File: config.mk
export PLATFORM = ihp-sg13g2
export DESIGN_NAME = norm_out_buffer_flat
export DESIGN_NICKNAME = d
export VERILOG_FILES = /design/src/rtl/norm_out_pkg.sv /design/src/rtl/norm_out_buffer_if.sv /design/src/rtl/norm_fifo_mem.sv /design/src/rtl/norm_out_buffer.sv /design/src/flat_wrapper.sv
export SDC_FILE = /design/constraint.sdc
export NUM_CORES = 1
export LEC_CHECK = 0
export BUFFER_PORTS_ARGS = -buffer_cell sg13g2_buf_2
export CORE_AREA = 18 18 145 148
export CTS_BUF_LIST = sg13g2_buf_16
export DETAILED_ROUTE_END_ITERATION = 7
export DIE_AREA = 0 0 163 166
export GPL_ROUTABILITY_DRIVEN = 1
export GPL_TIMING_DRIVEN = 0
export PLACE_DENSITY = 0.86
export SLEW_MARGIN = 20
export SYNTH_ARGS = -nofsm -noshare
export SYNTH_HDL_FRONTEND = slang
export SYNTH_SLANG_ARGS = --single-unit
File: constraint.sdc
create_clock -name clk -period 4 [get_ports clk]
set_clock_uncertainty 0.2 [all_clocks]
set_input_delay 0.4 -clock clk [delete_from_list [all_inputs] [get_ports clk]]
set_output_delay 0.4 -clock clk [all_outputs]
set_load 0.02 [all_outputs]
File: src/rtl/norm_out_pkg.sv
// rtl/norm_out_pkg.sv - shared widths, types and helpers for the norm output buffer
package norm_out_pkg;

  localparam int DATA_W = 10;
  localparam int DEPTH  = 8;
  localparam int DROP_W = 8;
  localparam int AW     = $clog2(DEPTH);
  localparam int CNT_W  = AW + 1;

  typedef logic [DATA_W-1:0] sample_t;
  typedef logic [AW-1:0]     ptr_t;
  typedef logic [CNT_W-1:0]  cnt_t;
  typedef logic [DROP_W-1:0] drop_t;

  localparam cnt_t  CNT_FULL = cnt_t'(DEPTH);
  localparam drop_t DROP_MAX = '1;

  function automatic sample_t max_sample(input sample_t a, input sample_t b);
    return (a > b) ? a : b;
  endfunction

endpackage

File: src/rtl/norm_out_buffer_if.sv
// rtl/norm_out_buffer_if.sv - valid/ready output stream of the norm output buffer
interface norm_out_if;
  import norm_out_pkg::*;

  sample_t out_data;
  logic    out_valid;
  logic    out_ready;

  modport master (output out_data, output out_valid, input out_ready);
  modport slave  (input out_data, input out_valid, output out_ready);

endinterface

File: src/rtl/norm_fifo_mem.sv
// rtl/norm_fifo_mem.sv - DEPTH x DATA_W register array, sync write, async read, no reset
module norm_fifo_mem
  import norm_out_pkg::*;
(
  input  logic    clk,
  input  logic    we,
  input  ptr_t    waddr,
  input  sample_t wdata,
  input  ptr_t    raddr,
  output sample_t rdata
);

  sample_t mem_q [DEPTH];

  always_ff @(posedge clk) begin
    if (we) begin
      mem_q[waddr] <= wdata;
    end
  end

  assign rdata = mem_q[raddr];

endmodule

File: src/rtl/norm_out_buffer.sv
// rtl/norm_out_buffer.sv - captures upstream root strobes into a show-ahead FIFO with peak/drop stats
module norm_out_buffer
  import norm_out_pkg::*;
(
  input  logic       clk,
  input  logic       reset,
  input  sample_t    g_in,
  input  logic       valid_in,
  norm_out_if.master out,
  output cnt_t       count,
  output logic       overflow,
  output drop_t      drop_cnt,
  output sample_t    peak,
  input  logic       clr_stats
);

  ptr_t    wr_ptr_q, wr_ptr_d;
  ptr_t    rd_ptr_q, rd_ptr_d;
  cnt_t    count_q, count_d;
  logic    overflow_q, overflow_d;
  drop_t   drop_cnt_q, drop_cnt_d;
  sample_t peak_q, peak_d;
  sample_t peak_base;

  logic not_empty;
  logic pop;
  logic push;
  logic drop;

  // out_valid depends only on registered occupancy, never on out_ready
  assign not_empty = (count_q != '0);
  assign pop       = not_empty & out.out_ready;
  assign push      = valid_in & ((count_q != CNT_FULL) | pop);
  assign drop      = valid_in & ~push;

  norm_fifo_mem u_mem (
    .clk   (clk),
    .we    (push),
    .waddr (wr_ptr_q),
    .wdata (g_in),
    .raddr (rd_ptr_q),
    .rdata (out.out_data)
  );

  always_comb begin
    wr_ptr_d = wr_ptr_q;
    rd_ptr_d = rd_ptr_q;
    count_d  = count_q;
    if (push) begin
      wr_ptr_d = wr_ptr_q + ptr_t'(1);
    end
    if (pop) begin
      rd_ptr_d = rd_ptr_q + ptr_t'(1);
    end
    case ({push, pop})
      2'b10:   count_d = count_q + cnt_t'(1);
      2'b01:   count_d = count_q - cnt_t'(1);
      default: count_d = count_q;
    endcase
  end

  // A drop in the same cycle as clr_stats survives the clear
  always_comb begin
    overflow_d = overflow_q;
    drop_cnt_d = drop_cnt_q;
    if (clr_stats) begin
      overflow_d = 1'b0;
      drop_cnt_d = '0;
    end
    if (drop) begin
      overflow_d = 1'b1;
      if (clr_stats) begin
        drop_cnt_d = drop_t'(1);
      end else if (drop_cnt_q != DROP_MAX) begin
        drop_cnt_d = drop_cnt_q + drop_t'(1);
      end
    end
  end

  always_comb begin
    peak_base = clr_stats ? '0 : peak_q;
    peak_d    = peak_base;
    if (valid_in) begin
      peak_d = max_sample(peak_base, g_in);
    end
  end

  always_ff @(posedge clk) begin
    if (reset) begin
      wr_ptr_q   <= '0;
      rd_ptr_q   <= '0;
      count_q    <= '0;
      overflow_q <= 1'b0;
      drop_cnt_q <= '0;
      peak_q     <= '0;
    end else begin
      wr_ptr_q   <= wr_ptr_d;
      rd_ptr_q   <= rd_ptr_d;
      count_q    <= count_d;
      overflow_q <= overflow_d;
      drop_cnt_q <= drop_cnt_d;
      peak_q     <= peak_d;
    end
  end

  assign out.out_valid = not_empty;
  assign count         = count_q;
  assign overflow      = overflow_q;
  assign drop_cnt      = drop_cnt_q;
  assign peak          = peak_q;

endmodule

File: src/flat_wrapper.sv
// flat-port wrapper written by rule: the top's interface ports become plain ports
module norm_out_buffer_flat import norm_out_pkg::*;
  (clk, reset, g_in, valid_in, count, overflow, drop_cnt, peak, clr_stats, out_out_data, out_out_valid, out_out_ready);
  norm_out_if out_i ();
  input  logic clk;
  input  logic reset;
  input  sample_t g_in;
  input  logic valid_in;
  output cnt_t count;
  output logic overflow;
  output drop_t drop_cnt;
  output sample_t peak;
  input  logic clr_stats;
  output wire logic [$bits(out_i.out_data)-1:0] out_out_data;
  output wire logic [$bits(out_i.out_valid)-1:0] out_out_valid;
  input wire logic [$bits(out_i.out_ready)-1:0] out_out_ready;
  assign out_out_data = out_i.out_data;
  assign out_out_valid = out_i.out_valid;
  assign out_i.out_ready = out_out_ready;
  norm_out_buffer u_core (.clk(clk), .reset(reset), .g_in(g_in), .valid_in(valid_in), .out(out_i), .count(count), .overflow(overflow), .drop_cnt(drop_cnt), .peak(peak), .clr_stats(clr_stats));
endmodule
-- After elaboration in Yosys (flattened, before gate mapping)
Memory sizes are Yosys's and may differ from the RTL's. A register that Yosys moved wholly into a read port is not among the register bits.
Cells that the tools add are included.
- $add $sub $neg: 5
- order comparisons: 1
- equal/unequal tests: 4
- muxes and demuxes: 14
- bitwise gates (word level): 5
- reductions and logical operators: 3
- operators with widths (kind ; count):
    $mux W8 ; 4
    $mux W10 ; 3
    $gt A10 B10 Y1 ; 1
    $add A8 B1 Y8 const B ; 1
    $ne A8 B8 Y1 const B ; 1
    $pmux W4 S2 ; 1
    $add A3 B1 Y3 const B ; 2
    $mux W3 ; 2
    $add A4 B1 Y4 const B ; 1
    $mux W1 ; 4
    $ne A4 B4 Y1 const B ; 1
    $reduce_bool A2 Y1 ; 2
    $reduce_bool A4 Y1 ; 1
    $sub A4 B1 Y4 const B ; 1
    $and A1 B1 Y1 ; 3
    $eq A2 B1 Y1 const B ; 1
    $eq A2 B2 Y1 const B ; 1
    $not A1 Y1 ; 1
    $or A1 B1 Y1 ; 1
- bits in registers: 29
- memory bits (writable): 80
- output and inout bits: 34
- logic and storage cells: 39
- memories: 1
- memory list (name ; depth ; width ; read ports ; clocked after memory_dff ; wr ports ; RTL line ; source):
    u_core.u_mem.mem_q ; 8 ; 10 ; 1 ; 1 ; 1 ; norm_fifo_mem.sv:13 ; sample_t mem_q [DEPTH];

-- Longest topological paths before layout
- depth in word-level cells: 7
- depth in mapped cells: 9

-- Modules after synthesis
A second synthesis with hierarchy kept.
- cell total of the unflattened synthesis: 438
- area total of the unflattened synthesis: 10017.1 sq um
- by module, submodules not included (module ; instances ; cells an instance ; area an instance (sq um) ; seq. area each (sq um)):
    norm_fifo_mem ; 1 ; 219 ; 6713.3 ; 3919.1
    norm_out_buffer ; 1 ; 219 ; 3303.8 ; 1420.7

-- Worst setup path before layout
Ideal clock, no wire load.
- path type: input port to flip-flop
- start: input port clr_stats
- end: register u_core.peak_q[3] (netlist: u_core.peak[3])
- data arrival time: 1.317 ns
- required time: 3.678 ns
- path slack: 2.361 ns
- stages: 8
- cell sequence: nand2b_2 -> a221oi_1 -> a221oi_1 -> o21ai_1 -> a221oi_1 -> nor3_2 -> buf_8 -> mux2_1
- longest elaborated chain between the ends: 4
- RTL lines (what ; RTL line ; source):
    start, declared ; flat_wrapper.sv:13 ; input logic clr_stats;
    $mux W10 (*) ; norm_out_buffer.sv:81 ; peak_base = clr_stats ? '0 : peak_q;
    $gt A10 B10 Y1 ; norm_out_pkg.sv:19 ; return (a > b) ? a : b;
    $mux W10 ; norm_out_pkg.sv:19 ;
    $mux W10 (*) ; norm_out_buffer.sv:83 ; if (valid_in) begin
    end signal, assigned ; norm_out_buffer.sv:102 ; peak_q <= peak_d;
    end, declared ; norm_out_buffer.sv:22 ; sample_t peak_q, peak_d;
Mark *: on every way between the ends. The rest lies on a longest branch, timed or not.
A chain may end at the register's enable or synchronous reset.

==> out/metrics.yaml <==
outcome: "finished, violations left"
violations: "fanout limit"
synth_comb_area_leader: "multiplexers"
htree_levels: 4
synth_flop_cell: "dfrbpq_1"
clk_latency_ns: 0.21
drt_wl_total_um: 18950
crit_type: "flop to primary output"
io_buffers: 44
netlist.area_leader.share: 0.5486
tightest_slew_ns: 0.4788
post_synth_xor_area_fraction: 0.007257
wl_metal2_um: 10290
crit_path_cell_trace: "buf_1, buf_2, buf_1, mux4_1, mux2_1, buf_2"
grt_pass1_wl_um: 29370
cts_setup_buffers: 0
crit_path_top_delay_cell: "buf_1"
drt-vias-per-instance: 6.047
cp.arrival_ns: 1.62
tns_ns: 0
grt_max_degree: 17
p_leak_nw: 343.2
fin_crit_sh: 0.5545
seq_area_frac_synth: 0.5486
vias: 3888
grt_util_all_layers: 0.09768
synthSimpleGateAreaFrac: 0.1063
yosysMostFrequentCell: "dfrbpq_1"
synth-compound-area-share: 0.04281
ys.warnings.count: 1
holdWs_ns: 0.08325
syn-instance-count: 443
timing.fmax_ghz: 0.4508
taps: 0
die_area_um2: 27060
crit_path_start_kind: "flop"
fp.dieH_um: 166
num_antenna_cells: 0
endpoint_kind: "primary output"
grt_pass1_vias: 4058
maxCapViolations: 0
period_needed_ns: 2.218
final-setup-viol-count: 0
final-hold-violation-count: 0
yosysTopAreaCell: "dfrbpq_1"
final_nets: 660
dr.pass1.iters: 4
slew_violations: 0
areaGrowthSynthToFinish_pct: 21.79
crit_family: "buffers and inverters"
drv_fanout: 1
cellPowerDensity_nw_per_um2: 249.6
hold_path_class: "flop to flop"
drive_gt1_frac: 0.1431
post_cts_resized: 0
die_w_um: 163
first_iter_violations: 215
rows: 34
max-slew-margin-rel: 0.8091
cts_root_buffer: "buf_16"
wl_metal3_um: 7791
clk_pin_slew_ns: 0.03
post-route-drc-count: 0
ctsHoldBuffers: 0
ir_worst_vdd_v: 0.004047
cp_max_fo: 8
final_util: 0.7479
cts_tree: "built"
ios: 49
synth.distinct_cells: 34
n_fill_cell: 660
globalRouteOverflowTotal: 0
muxShareOfSynthArea: 0.2486
cts_sinks: 112
crit_buf_inv: 4
gp_congestion: 0.5086
finish.instance_area_um2: 12180
reg2reg_from: "u_core.count[3]$_SDFFE_PP0P_"
cp_slowest_stage_delay_ns: 0.41
ys_ff_latch: 112
synth.area.top_cells: "dfrbpq_1 (55%), mux2_1 (17%), mux4_1 (7.6%)"
placed_cell_area_um2: 11410
hp-start: "u_core.u_mem.mem_q[5][1]$_DFFE_PP_"
hpwl_um: 14680
cts-buffers-inserted: 17
coreArea_um2: 16290
synthTopCellsByCount: "dfrbpq_1 (112), mux2_1 (95), nor2_1 (30)"
rsz0062_at_grt: "false"
antenna_found_initial: 0
routedWlPerCell_um: 29.46
avgSynthCellArea_um2: 22.58
metal4WireLength_um: 866
syn_area_um2: 10000
cp.required_ns: 3.40
start_util: 0.6141
ant_nets: 0
clk_path_buf_depth: 2
-- state kept, by name, summed over array words and instances (netlist names), named ones only --
register,cells
u_core.rd_ptr_q,3
u_core.count,4
u_core.peak,10
u_core.u_mem.mem_q,80
u_core.overflow,1
u_core.drop_cnt,8
u_core.wr_ptr_q,3
-- cells by family after synthesis --
family / Yosys count
compound gates: 43
xor+xnor: 5
buf+inv: 48
flops: 112
mux: 115
other cells: 1
simple gates: 119
-- routing by layer --
| layer | track usage | up-vias | share of wire |
|---|---|---|---|
| Metal1 | - | 1966 | - |
| Metal2 | 0.2618 | 1815 | 0.54 |
| Metal3 | 0.1399 | 107 | 0.41 |
| Metal4 | 0.001633 | 0 | 0.046 |
| Metal5 | 0 | - | 0 |
-- final cells by class --
cell class,instances,area (µm²),area share
Inverter,13,70.76,0.005810
Timing Repair Buffer,72,602.4,0.04946
Tie cell,112,812.9,0.06674
Buffer,35,386.5,0.03173
Sequential cell,112,5487,0.4505
Clock buffer,17,771.1,0.06331
Multi-Input combinational cell,282,4050,0.3325
-- power breakdown --
group          switching [mW]  internal [mW]  total (mW)
Clock                   0.303          0.613       0.917
Sequential             0.0586           1.72        1.78
Combinational           0.158          0.190       0.348
Total                   0.520           2.52        3.04
-- worst paths after layout --
| kind | end | slack, ns | cells past startpoint |
|---|---|---|---|
| max | out_out_data[5] | 1.78 | 6 |
| min | u_core.u_mem.mem_q[5][1]$_DFFE_PP_ | 0.08 | 2 |
| max reg2reg | u_core.u_mem.mem_q[6][7]$_DFFE_PP_ | 2.17 | 8 |
| min reg2reg | u_core.u_mem.mem_q[5][1]$_DFFE_PP_ | 0.08 | 2 |
-- worst reg2reg max path, stage by stage, from the launching register on --
cell	delay, ns
dfrbpq_1	0.22
nor2b_2	0.15
nand2_1	0.07
o21ai_1	0.15
nand2b_1	0.17
or3_1	0.16
buf_8	0.10
buf_1	0.25
mux2_1	0.23
-- placed cells by master (no fill, tap or decap), types with 6 or more instances in the layout --
master | synthesis | routed
nor3_1 | 6 | 6
nand2_1 | 17 | 17
buf_1 | 12 | 40
nor2_1 | 30 | 30
nand2b_1 | 13 | 13
mux2_1 | 95 | 95
nor2b_1 | 17 | 17
buf_4 | 6 | 6
buf_16 | 0 | 17
buf_2 | 13 | 57
and2_1 | 6 | 6
inv_1 | 13 | 13
nand3_1 | 11 | 11
dfrbpq_1 | 112 | 112
tiehi | 1 | 112
mux4_1 | 20 | 20
a21oi_1 | 13 | 13
o21ai_1 | 21 | 21
-- stage by stage --
| step | std cells | power [mW] | setup WS, ns |
|---|---|---|---|
| after floorplan | 554 | 2.017 | 2.361 |
| after global placement | 598 | 2.100 | 2.166 |
| after detailed placement | 626 | 2.131 | 1.728 |
| after CTS | 643 | 3.047 | 1.770 |
| after global routing | 643 | 3.128 | 1.714 |
| final | 643 | 3.040 | 1.782 |
(Power assumes the default switching activity.)
